### src/rtl/regfile_wb_arbiter_if.sv
// Writeback bus between the two result sources, the register file write port
// and the decode-stage scoreboard query.
interface regfile_wb_arbiter_if #(
   parameter int unsigned AW = 4,
   parameter int unsigned DW = 16
);
   logic          a_valid;
   logic          a_ready;
   logic [AW-1:0] a_add;
   logic [DW-1:0] a_data;
   logic          m_valid;
   logic          m_ready;
   logic [AW-1:0] m_add;
   logic [DW-1:0] m_data;
   logic          wr_en;
   logic [AW-1:0] wr_reg_add;
   logic [DW-1:0] wr_data;
   logic [AW-1:0] q_add_1;
   logic [AW-1:0] q_add_2;
   logic          q_busy_1;
   logic          q_busy_2;

   // Arbiter side
   modport slave (
      input  a_valid, a_add, a_data, m_valid, m_add, m_data, q_add_1, q_add_2,
      output a_ready, m_ready, wr_en, wr_reg_add, wr_data, q_busy_1, q_busy_2
   );

   // Sources / register file / decode side
   modport master (
      output a_valid, a_add, a_data, m_valid, m_add, m_data, q_add_1, q_add_2,
      input  a_ready, m_ready, wr_en, wr_reg_add, wr_data, q_busy_1, q_busy_2
   );
endinterface

### src/rtl/regfile_wb_arbiter.sv
// Shares the single register file write port between ALU (A) and memory (M)
// writeback sources: one small FIFO per source, round-robin drain into a
// registered write port, plus a pending-write scoreboard for decode.
module regfile_wb_arbiter #(
   parameter int unsigned DEPTH = 2,
   parameter int unsigned AW    = 4,
   parameter int unsigned DW    = 16
) (
   input  logic                  clk,
   input  logic                  rst,
   input  logic                  flush,
   regfile_wb_arbiter_if.slave   bus
);
   localparam int unsigned PW = (DEPTH > 1) ? $clog2(DEPTH) : 1;
   localparam int unsigned CW = $clog2(DEPTH + 1);
   localparam int unsigned NS = 2;   // source 0 = A, source 1 = M

   typedef struct packed {
      logic [AW-1:0] add;
      logic [DW-1:0] data;
   } wb_entry_t;

   wb_entry_t     mem      [NS][DEPTH];
   wb_entry_t     in_entry [NS];
   logic [PW-1:0] rd_ptr   [NS];
   logic [PW-1:0] wr_ptr   [NS];
   logic [CW-1:0] count    [NS];

   logic [NS-1:0] in_valid;
   logic [NS-1:0] ready;
   logic [NS-1:0] not_empty;
   logic [NS-1:0] push;
   logic [NS-1:0] pop;

   logic          last_grant_m;
   logic          grant_valid;
   logic          grant_m;
   wb_entry_t     head;

   logic          wr_en_q;
   logic [AW-1:0] wr_add_q;
   logic [DW-1:0] wr_data_q;
   logic          busy_1;
   logic          busy_2;

   assign in_valid    = {bus.m_valid, bus.a_valid};
   assign in_entry[0] = '{add: bus.a_add, data: bus.a_data};
   assign in_entry[1] = '{add: bus.m_add, data: bus.m_data};

   // FIFO status and push qualification; ready depends on occupancy only
   always_comb begin
      ready     = '0;
      not_empty = '0;
      push      = '0;
      for (int s = 0; s < NS; s++) begin
         ready[s]     = (count[s] != CW'(DEPTH));
         not_empty[s] = (count[s] != '0);
         push[s]      = in_valid[s] & ready[s] & ~flush;
      end
   end

   // Round-robin grant on FIFO heads; on a tie the source not granted last wins
   always_comb begin
      grant_valid = |not_empty;
      grant_m     = not_empty[1] & (~not_empty[0] | ~last_grant_m);
      pop         = '0;
      if (!flush) begin
         pop[0] = grant_valid & ~grant_m;
         pop[1] = grant_m;
      end
      head = grant_m ? mem[1][rd_ptr[1]] : mem[0][rd_ptr[0]];
   end

   // FIFO pointers and occupancy; flush empties both FIFOs
   always_ff @(posedge clk or posedge rst) begin
      if (rst) begin
         for (int s = 0; s < NS; s++) begin
            rd_ptr[s] <= '0;
            wr_ptr[s] <= '0;
            count[s]  <= '0;
         end
      end else if (flush) begin
         for (int s = 0; s < NS; s++) begin
            rd_ptr[s] <= '0;
            wr_ptr[s] <= '0;
            count[s]  <= '0;
         end
      end else begin
         for (int s = 0; s < NS; s++) begin
            if (push[s]) wr_ptr[s] <= wr_ptr[s] + PW'(1);
            if (pop[s])  rd_ptr[s] <= rd_ptr[s] + PW'(1);
            count[s] <= count[s] + CW'(push[s]) - CW'(pop[s]);
         end
      end
   end

   // FIFO storage; payload captured at the push edge
   always_ff @(posedge clk) begin
      for (int s = 0; s < NS; s++) begin
         if (push[s]) mem[s][wr_ptr[s]] <= in_entry[s];
      end
   end

   // Registered write port and round-robin history
   always_ff @(posedge clk or posedge rst) begin
      if (rst) begin
         wr_en_q      <= 1'b0;
         wr_add_q     <= '0;
         wr_data_q    <= '0;
         last_grant_m <= 1'b1;
      end else if (flush) begin
         wr_en_q <= 1'b0;
      end else begin
         wr_en_q <= grant_valid;
         if (grant_valid) begin
            wr_add_q     <= head.add;
            wr_data_q    <= head.data;
            last_grant_m <= grant_m;
         end
      end
   end

   // Scoreboard: any stored entry or the write on the port targets the query
   always_comb begin
      busy_1 = wr_en_q && (wr_add_q == bus.q_add_1);
      busy_2 = wr_en_q && (wr_add_q == bus.q_add_2);
      for (int s = 0; s < NS; s++) begin
         for (int k = 0; k < DEPTH; k++) begin
            logic [PW-1:0] idx;
            idx = rd_ptr[s] + PW'(k);
            if (CW'(k) < count[s]) begin
               if (mem[s][idx].add == bus.q_add_1) busy_1 = 1'b1;
               if (mem[s][idx].add == bus.q_add_2) busy_2 = 1'b1;
            end
         end
      end
   end

   assign bus.a_ready    = ready[0];
   assign bus.m_ready    = ready[1];
   assign bus.wr_en      = wr_en_q;
   assign bus.wr_reg_add = wr_add_q;
   assign bus.wr_data    = wr_data_q;
   assign bus.q_busy_1   = busy_1;
   assign bus.q_busy_2   = busy_2;
endmodule

### src/flat_wrapper.sv
// flat-port wrapper written by rule: the top's interface ports become plain ports
module regfile_wb_arbiter_flat 
#(
   parameter int unsigned DEPTH = 2,
   parameter int unsigned AW    = 4,
   parameter int unsigned DW    = 16
)
  (clk, rst, flush, bus_a_valid, bus_a_add, bus_a_data, bus_m_valid, bus_m_add, bus_m_data, bus_q_add_1, bus_q_add_2, bus_a_ready, bus_m_ready, bus_wr_en, bus_wr_reg_add, bus_wr_data, bus_q_busy_1, bus_q_busy_2);
  regfile_wb_arbiter_if #(.AW(AW), .DW(DW)) bus_i ();
  input  logic clk;
  input  logic rst;
  input  logic flush;
  input wire logic [$bits(bus_i.a_valid)-1:0] bus_a_valid;
  input wire logic [$bits(bus_i.a_add)-1:0] bus_a_add;
  input wire logic [$bits(bus_i.a_data)-1:0] bus_a_data;
  input wire logic [$bits(bus_i.m_valid)-1:0] bus_m_valid;
  input wire logic [$bits(bus_i.m_add)-1:0] bus_m_add;
  input wire logic [$bits(bus_i.m_data)-1:0] bus_m_data;
  input wire logic [$bits(bus_i.q_add_1)-1:0] bus_q_add_1;
  input wire logic [$bits(bus_i.q_add_2)-1:0] bus_q_add_2;
  output wire logic [$bits(bus_i.a_ready)-1:0] bus_a_ready;
  output wire logic [$bits(bus_i.m_ready)-1:0] bus_m_ready;
  output wire logic [$bits(bus_i.wr_en)-1:0] bus_wr_en;
  output wire logic [$bits(bus_i.wr_reg_add)-1:0] bus_wr_reg_add;
  output wire logic [$bits(bus_i.wr_data)-1:0] bus_wr_data;
  output wire logic [$bits(bus_i.q_busy_1)-1:0] bus_q_busy_1;
  output wire logic [$bits(bus_i.q_busy_2)-1:0] bus_q_busy_2;
  assign bus_i.a_valid = bus_a_valid;
  assign bus_i.a_add = bus_a_add;
  assign bus_i.a_data = bus_a_data;
  assign bus_i.m_valid = bus_m_valid;
  assign bus_i.m_add = bus_m_add;
  assign bus_i.m_data = bus_m_data;
  assign bus_i.q_add_1 = bus_q_add_1;
  assign bus_i.q_add_2 = bus_q_add_2;
  assign bus_a_ready = bus_i.a_ready;
  assign bus_m_ready = bus_i.m_ready;
  assign bus_wr_en = bus_i.wr_en;
  assign bus_wr_reg_add = bus_i.wr_reg_add;
  assign bus_wr_data = bus_i.wr_data;
  assign bus_q_busy_1 = bus_i.q_busy_1;
  assign bus_q_busy_2 = bus_i.q_busy_2;
  regfile_wb_arbiter #(.DEPTH(DEPTH), .AW(AW), .DW(DW)) u_core (.clk(clk), .rst(rst), .flush(flush), .bus(bus_i));
endmodule
### config.mk
export PLATFORM = ihp-sg13g2
export DESIGN_NAME = regfile_wb_arbiter_flat
export DESIGN_NICKNAME = d
export VERILOG_FILES = /design/src/rtl/regfile_wb_arbiter_if.sv /design/src/rtl/regfile_wb_arbiter.sv /design/src/flat_wrapper.sv
export SDC_FILE = /design/constraint.sdc
export NUM_CORES = 1
export LEC_CHECK = 0
export ABC_AREA = 1
export BUFFER_PORTS_ARGS = -buffer_cell sg13g2_buf_2
export CAP_MARGIN = 0
export CORE_ASPECT_RATIO = 1.1
export CORE_MARGIN = 22
export CORE_UTILIZATION = 63
export DETAILED_ROUTE_END_ITERATION = 12
export HOLD_SLACK_MARGIN = 0.03
export PLACE_DENSITY_LB_ADDON = 0.2
export RECOVER_POWER = 50
export REMOVE_ABC_BUFFERS = 1
export SYNTH_ARGS = -nofsm -noshare
export SYNTH_HDL_FRONTEND = slang
export SYNTH_SLANG_ARGS = --single-unit
### constraint.sdc
create_clock -name clk -period 3 [get_ports clk]
set_input_delay 0.6 -clock clk [delete_from_list [all_inputs] [get_ports clk]]
set_output_delay 0.6 -clock clk [all_outputs]
set_load 0.05 [all_outputs]
==> impl_metrics.sql, run 1 <==
INSERT INTO impl_metrics (metric_group, metric, value, unit) VALUES
('status', 'status', 'finished, violations left', ''),
('status', 'failing_checks', 'max-fanout violations', ''),
('drt', 'drtIter0Drc', '312', ''),
('setup_path', 'worst-path-stages', '12', ''),
('clocking', 'cts_setup_buffers', '0', ''),
('timing', 'setup_ws', '0.687', 'ns'),
('clocking', 'insertion_delay', '0.33', 'ns'),
('setup_path', 'critical_path.slowest_cell', 'dfrbpq_1', ''),
('synthesis', 'synth.ff_latch_count', '110', ''),
('timing', 'drv_slew', '0', ''),
('placed_design', 'gp_congestion', '0.553', ''),
('cells_and_area', 'post_layout_nonfiller_instances', '913', ''),
('timing', 'fin_crit_sh', '77.1', '%'),
('power', 'powerDensity', '437', 'nW/um2'),
('floorplanning', 'chipHeight', '180', 'um'),
('setup_path', 'path_class', 'flop to output pin', ''),
('floorplanning', 'taps', '0', ''),
('cells_and_area', 'final_common_cell', 'nand2_1', ''),
('clocking', 'post_cts_resize_count', '0', ''),
('setup_path', 'worstPathBufferInverterCount', '3', ''),
('power', 'design_power_total', '0.00527', 'W'),
('cells_and_area', 'post_route_cells_drive_above_1_share', '10.8', '%'),
('setup_path', 'critical_path_peak_fanout', '8', ''),
('synthesis', 'area_share_of_xor_xnor_cells_in_the_synthesized_design', '3.44', '%'),
('drt', 'routedLengthmetal2', '10900', 'um'),
('global_routing', 'grt_start_max_net_pins', '17', ''),
('clocking', 'cts-hold-fix-buffers', '0', ''),
('drt', 'dr_wl_metal4', '1020', 'um'),
('drt', 'first_pass_iters', '4', ''),
('timing', 'pins_over_their_fanout_limit', '1', ''),
('timing', 'final_critical_path_time_including_i_o_delays_and_setup', '2.31', 'ns'),
('placed_design', 'buffer_ports.inserted', '77', ''),
('drt', 'overall_routed_net_length', '19900', 'um'),
('synthesis', 'syn_avg_cell_area', '14.6', 'um2'),
('flow_run', 'timing.max_cap.violations', '0', ''),
('timing', 'finalSetupTns', '0', 'ns'),
('floorplanning', 'design.portCount', '78', ''),
('synthesis', 'ys_warn_count', '1', ''),
('global_routing', 'grt_first_pass_wirelength', '31600', 'um'),
('cells_and_area', 'antenna_cells_inserted', '0', ''),
('power', 'power.ir.vdd_worst', '12.2', 'mV'),
('clocking', 'tritoncts', 'built', ''),
('floorplanning', 'std_cell_rows', '35', ''),
('synthesis', 'synth_mux_area_share', '0', '%'),
('setup_path', 'timing.critical_path.to_type', 'output pin', ''),
('setup_path', 'timing.critical_path.max_delay_family', 'simple AND/OR/NAND/NOR gates', ''),
('setup_path', 'crit_path_max_incr_delay', '0.26', 'ns'),
('placed_design', 'number_of_placed_instances_taps_included', '894', ''),
('drt', 'drt-wirelength-per-cell', '21.8', 'um'),
('timing', 'slew_hr', '87.2', '%'),
('clocking', 'clock_path_buffers', '2', ''),
('synthesis', 'ys_types', '26', ''),
('clocking', 'cts_num_sinks', '110', ''),
('setup_path', 'critical_path.cell_chain', 'buf_1 -> buf_1 -> nand2_1 -> nand2_1 -> nand2_1 -> nand3_1 -> nor2b_1 -> nand2_1 -> nand2_1 -> nor2b_1 -> nand2_1 -> buf_2', ''),
('drt', 'routed.top_layer', 'Metal5', ''),
('clocking', 'numCtsBuffers', '17', ''),
('synthesis', 'largest_family_of_logic_cells_by_synthesized_area', 'simple AND/OR/NAND/NOR gates', ''),
('setup_path', 'worst-endpoint-required', '2.40', 'ns'),
('cells_and_area', 'fill_cells', '786', ''),
('floorplanning', 'floorplan.core_area', '16300', 'um2'),
('floorplanning', 'fp.dieArea', '30000', 'um2'),
('timing', 'timing.final.hold_violations', '0', ''),
('placed_design', 'dpl_worst_slack', '1.05', 'ns'),
('timing', 'final_setup_violating_endpoints', '0', ''),
('clocking', 'htreeDepth', '4', ''),
('synthesis', 'syn_inst', '724', ''),
('cells_and_area', 'nNetsFinal', '966', ''),
('timing', 'max_freq', '432', 'MHz'),
('clocking', 'clock-root-buffer', 'buf_4', ''),
('clocking', 'clk_pin_slew_worst_paths', '0.04', 'ns'),
('setup_path', 'r2r.worst_path.cells', '9', '');
## logic make-up after synthesis
logic type	after synthesis
buffers and inverters	127
other	1
AND/OR/NAND/NOR	332
XOR/XNOR	25
AO/OA/AOI/OAI	129
flip-flops	110
## flip-flops by register name (all words and copies together), names as in the netlist
| signal | count |
|---|---|
| u_core.bus.wr_en | 1 |
| u_core.rd_ptr | 2 |
| u_core.mem | 80 |
| u_core.count | 4 |
| u_core.last_grant_m | 1 |
| u_core.bus.wr_reg_add | 4 |
| u_core.bus.wr_data | 16 |
| u_core.wr_ptr | 2 |
## layout make-up
type	count	share of cell area, %
inverters	88	4.06
clock buffers	17	3.25
clock inverters	2	0.0901
flip-flops and latches	110	44.6
repair buffers	130	8.94
tie cells	80	4.81
multi-input cells	486	34.2
## worst register-to-register path, delay by kind of cell (launching register included)
family / cells / stage delay, ns
AOI/OAI and AO/OA: 1 / 0.11
buffers and inverters: 4 / 0.62
DFF: 1 / 0.25
and+or+nand+nor: 4 / 0.57
## stage by stage
stage	hold WS, ns	instance area, um2	utilization, %
3_5_place_dp	0.283	11700	72.0
5_1_grt	0.306	12100	74.3
3_3_place_gp	0.278	11700	72.0
2_1_floorplan	0.268	10600	-
6_report	0.291	12100	74.3
4_1_cts	0.294	12100	74.5
## synth_stat cells
| library cell | number | area, um2 |
|---|---|---|
| nand4_1 | 2 | 21.8 |
| nor3_1 | 1 | 9.07 |
| a21oi_2 | 1 | 14.5 |
| buf_4 | 11 | 160 |
| nor2_1 | 17 | 123 |
| nor2b_1 | 8 | 72.6 |
| buf_1 | 7 | 50.8 |
| a21oi_1 | 14 | 127 |
| buf_16 | 1 | 45.4 |
| inv_2 | 4 | 29.0 |
| o21ai_1 | 109 | 989 |
| xor2_1 | 2 | 29.0 |
| nand3b_1 | 1 | 12.7 |
| nand2_1 | 214 | 1550 |
| nand3_1 | 75 | 680 |
| inv_4 | 1 | 10.9 |
| buf_2 | 17 | 154 |
| buf_8 | 3 | 70.8 |
| nand2_2 | 5 | 54.4 |
| inv_1 | 83 | 452 |
| a22oi_1 | 5 | 54.2 |
| nand2b_1 | 4 | 36.3 |
| nor2_2 | 5 | 54.4 |
| tiehi | 1 | 7.26 |
| xnor2_1 | 23 | 334 |
| dfrbpq_1 | 110 | 5390 |
## final timing paths
kind                                    from                     to  slack (ns)
max                         u_core.rd_ptr[0]           bus_q_busy_2        0.69
min                        u_core.mem[0][47]      u_core.mem[0][47]        0.29
max reg2reg                  u_core.count[2]      u_core.mem[0][23]        1.32
min reg2reg                u_core.mem[0][47]      u_core.mem[0][47]        0.29
max in group asynchronous                rst  u_core.bus.wr_data[4]        1.81
min in group asynchronous                rst  u_core.bus.wr_data[3]        0.56
## layer usage
layer | GRT usage, % | vias up
Metal2 | 24.8 | 2219
Metal3 | 12.7 | 185
Metal1 | - | 2679
Metal5 | 0 | -
Metal4 | 0.264 | 5
## report_power, final
group	total, W	switching (W)	internal (W)
logic	0.00154	0.00102	0.000520
registers	0.00299	0.000232	0.00276
clock network	0.000742	0.000338	0.000404
total	0.00527	0.00159	0.00368
Note: power is estimated with default switching activity, not from simulation.
==> run 2: changes to the inputs <==
- ABC_AREA: 1 -> 0
- CORE_UTILIZATION: 63 -> 58
- clock period: 3 -> 2.4 ns (I/O delays scaled with it)
==> run 2 against run 1 <==
The run still ends with max-fanout violations unresolved. Synthesized cell count fell by 37%. Power grew 30%. Flip-flop and latch count unchanged. Hold slack better by 0.027 ns. Non-clock buffer count is 19 lower. Clock skew up 0.00065 ns. Final cell count shrank 31%. Utilization shrank 7.2 points. Critical path type unchanged. Register-to-register slack got worse by 0.63 ns.
==> impl_metrics.sql, run 2 <==
INSERT INTO impl_metrics (metric_group, metric, value, unit) VALUES
('synthesis', 'synth_top_cells_by_count', '130 x mux2_1, 110 x dfrbpq_1, 36 x xor2_1', ''),
('floorplanning', 'fp.dieW', '171', 'um'),
('clocking', 'insertion_delay', '0.34', 'ns'),
('timing', 'drv_slew', '0', ''),
('setup_path', 'critical_path.slowest_cell', 'mux2_1', ''),
('clocking', 'cts_setup_buffers', '0', ''),
('setup_path', 'critical_path.cell_chain', 'buf_1 -> mux2_1 -> xor2_1 -> nor3_1 -> a22oi_1 -> nand4_1 -> buf_2', ''),
('clocking', 'cts_num_sinks', '110', ''),
('setup_path', 'ff2ff_setup_slack', '0.69', 'ns'),
('cells_and_area', 'antenna_cells_inserted', '0', ''),
('clocking', 'clk_pin_slew_worst_paths', '0.04', 'ns'),
('power', 'power.static_leakage', '422', 'nW'),
('timing', 'final_critical_path_time_including_i_o_delays_and_setup', '2.07', 'ns'),
('timing', 'grt_setup_unrepaired', 'no', ''),
('timing', 'max_freq', '482', 'MHz'),
('global_routing', 'grt_first_pass_wirelength', '27300', 'um'),
('timing', 'slew_hr', '73.4', '%'),
('synthesis', 'ys_types', '31', ''),
('global_routing', 'use_metal2', '20.9', '%'),
('synthesis', 'synth.ff_latch_count', '110', ''),
('drt', 'drtIter0Drc', '187', ''),
('cells_and_area', 'most-common-layout-cells', '130 x mux2_1, 110 x dfrbpq_1, 80 x tiehi, 57 x buf_2, 54 x buf_1', ''),
('setup_path', 'path_class', 'flop to output pin', ''),
('power', 'powerDensity', '594', 'nW/um2'),
('global_routing', 'busiest_layer', 'Metal2', ''),
('timing', 'hold-worst-slack', '0.318', 'ns'),
('status', 'status', 'finished, violations left', ''),
('clocking', 'post_cts_resize_count', '0', ''),
('worst_hold_path', 'worst_hold_path_type', 'flop to flop', ''),
('floorplanning', 'fp.dieArea', '31300', 'um2'),
('drt', 'drc', '0', ''),
('drt', 'detailroute.via_count', '3566', ''),
('synthesis', 'ys_warn_count', '1', ''),
('status', 'failing_checks', 'max-fanout violations', ''),
('power', 'power.ir.vdd_worst', '11.9', 'mV'),
('synthesis', 'area_share_of_the_largest_cell_type_after_synthesis', '52.5', '%'),
('drt', 'ant_nets', '0', ''),
('drt', 'overall_routed_net_length', '17500', 'um'),
('placed_design', 'gp_congestion', '0.532', ''),
('clocking', 'numCtsBuffers', '17', ''),
('setup_path', 'crit_path_max_incr_delay', '0.26', 'ns'),
('timing', 'finalSetupTns', '0', 'ns'),
('cells_and_area', 'nNetsFinal', '685', ''),
('global_routing', 'globalRouteTotalUtil', '7.81', '%'),
('floorplanning', 'design.portCount', '78', ''),
('floorplanning', 'std_cell_rows', '36', ''),
('clocking', 'htreeDepth', '4', ''),
('global_routing', 'metal4_capacity_usage_during_global_routing', '0', '%'),
('setup_path', 'worst-endpoint-required', '1.92', 'ns'),
('clocking', 'cts-hold-fix-buffers', '0', ''),
('cells_and_area', 'post_route_cells_drive_above_1_share', '13.0', '%'),
('placed_design', 'buffer_ports.inserted', '77', ''),
('power', 'design_power_total', '0.00687', 'W'),
('global_routing', 'grt_start_max_net_pins', '17', ''),
('floorplanning', 'chipHeight', '184', 'um'),
('cells_and_area', 'post_layout_nonfiller_instances', '632', ''),
('clocking', 'tritoncts', 'built', ''),
('cells_and_area', 'final_common_cell', 'mux2_1', ''),
('placed_design', 'post-dp-hpwl', '14100', 'um'),
('setup_path', 'timing.critical_path.from_type', 'flop', ''),
('floorplanning', 'floorplan.core_area', '17200', 'um2'),
('drt', 'drt-wirelength-per-cell', '27.6', 'um'),
('flow_run', 'timing.max_cap.violations', '0', ''),
('cells_and_area', 'flow.area_growth_from_synthesis', '12.8', '%'),
('synthesis', 'synthMostInstantiatedCell', 'mux2_1', ''),
('clocking', 'clock-root-buffer', 'buf_4', ''),
('synthesis', 'syn_avg_cell_area', '22.4', 'um2'),
('timing', 'final_setup_violating_endpoints', '0', ''),
('drt', 'vias_per_cell', '5.64', ''),
('synthesis', 'mappedNetlistArea', '10300', 'um2'),
('setup_path', 'critical_path_peak_fanout', '8', ''),
('setup_path', 'r2r.worst_path.cells', '5', ''),
('clocking', 'clock_path_buffers', '2', ''),
('drt', 'first_pass_iters', '4', ''),
('synthesis', 'seq_area_frac_synth', '52.5', '%'),
('timing', 'pins_over_their_fanout_limit', '1', ''),
('timing', 'slew_at_the_pin_closest_to_its_max_slew_limit', '0.666', 'ns'),
('synthesis', 'synth.top_cells.by_area', 'dfrbpq_1 53%, mux2_1 23%, xor2_1 5.1%, buf_8 2.1%, a21oi_1 1.9%', ''),
('global_routing', 'grt.metal3_usage', '11.4', '%'),
('floorplanning', 'taps', '0', ''),
('global_routing', 'first_global_vias', '3965', ''),
('setup_path', 'timing.critical_path.to_type', 'output pin', ''),
('timing', 'timing.final.hold_violations', '0', ''),
('synthesis', 'synth_top_flop_cell', 'dfrbpq_1', ''),
('placed_design', 'dpl_worst_slack', '0.677', 'ns'),
('placed_design', 'number_of_placed_instances_taps_included', '613', ''),
('cells_and_area', 'largest_register_ff_count', '80', ''),
('floorplanning', 'initial_core_util', '59.5', '%'),
('worst_hold_path', 'holdPathStages', '1', ''),
('global_routing', 'grt_antenna_before_repair', '0', ''),
('synthesis', 'syn_inst', '458', ''),
('timing', 'fin_crit_sh', '86.4', '%'),
('timing', 'setup_ws', '0.326', 'ns'),
('setup_path', 'critPathArrivalTime', '1.59', 'ns'),
('timing', 'clock_skew', '0.00501', 'ns'),
('synthesis', 'synth_top_cell_by_area', 'dfrbpq_1', ''),
('global_routing', 'globalRoute.totalOverflow', '0', '');
run 2: cell count changes after synthesis, moves of 34 or more:
| cell | before | now |
|---|---|---|
| nand2_1 | 214 | 21 |
| o21ai_1 | 109 | 17 |
| inv_1 | 83 | 2 |
| mux2_1 | 0 | 130 |
| xor2_1 | 2 | 36 |
| nand3_1 | 75 | 8 |
run 2: worst paths after layout:
check | startpoint | endpoint
max | u_core.rd_ptr[1] | bus_q_busy_2
min | u_core.mem[0][5] | u_core.mem[0][5]
max reg2reg | u_core.count[0] | u_core.mem[0][60]
min reg2reg | u_core.mem[0][5] | u_core.mem[0][5]
max in group asynchronous | rst | u_core.bus.wr_reg_add[1]
min in group asynchronous | rst | u_core.bus.wr_data[6]
run 2: cells by family (layout without fill, tap and decap cells):
logic type | Yosys count | after routing | synth area share, %
mux | 137 | 137 | 24.3
flops | 110 | 110 | 52.5
simple gates | 84 | 84 | 7.34
xor+xnor | 46 | 46 | 6.51
compound gates | 43 | 43 | 3.94
buf+inv | 37 | 132 | 5.29
other cells | 1 | 80 | 0.0707
run 2: critical path: cells and delay by family (launching register included):
| kind | cells | cell delay, ns |
|---|---|---|
| flip-flops | 1 | 0.22 |
| buffers and inverters | 2 | 0.37 |
| XOR/XNOR | 1 | 0.12 |
| AO/OA/AOI/OAI | 1 | 0.10 |
| AND/OR/NAND/NOR | 2 | 0.19 |
| multiplexers | 1 | 0.26 |
run 2: metrics by stage:
step	util [%]	area, um2
3_3_place_gp	65.2	11300
2_1_floorplan	-	10300
5_1_grt	67.1	11600
3_5_place_dp	65.2	11300
6_report	67.1	11600
4_1_cts	67.6	11700
run 2: metal layers:
layer | share of wire [%] | wire [um] | up-vias
Metal1 | - | - | 1930
Metal2 | 58 | 10200 | 1608
Metal3 | 41 | 7160 | 28
Metal4 | 0.70 | 122 | 0
Metal5 | 0 | 0 | -
run 2: final cells by class:
type | instances | area [um2]
Fill cell | 833 | 5670
Inverter | 2 | 10.9
Clock inverter | 2 | 10.9
Clock buffer | 17 | 392
Timing Repair Buffer | 111 | 909
Multi-Input combinational cell | 310 | 4280
Sequential cell | 110 | 5390
Tie cell | 80 | 581
run 2: report_power, final:
group | total, W | switching [W] | internal, W
Clock | 0.000918 | 0.000412 | 0.000506
Sequential | 0.00378 | 0.000310 | 0.00347
Combinational | 0.00218 | 0.00111 | 0.00106
Total | 0.00687 | 0.00183 | 0.00504
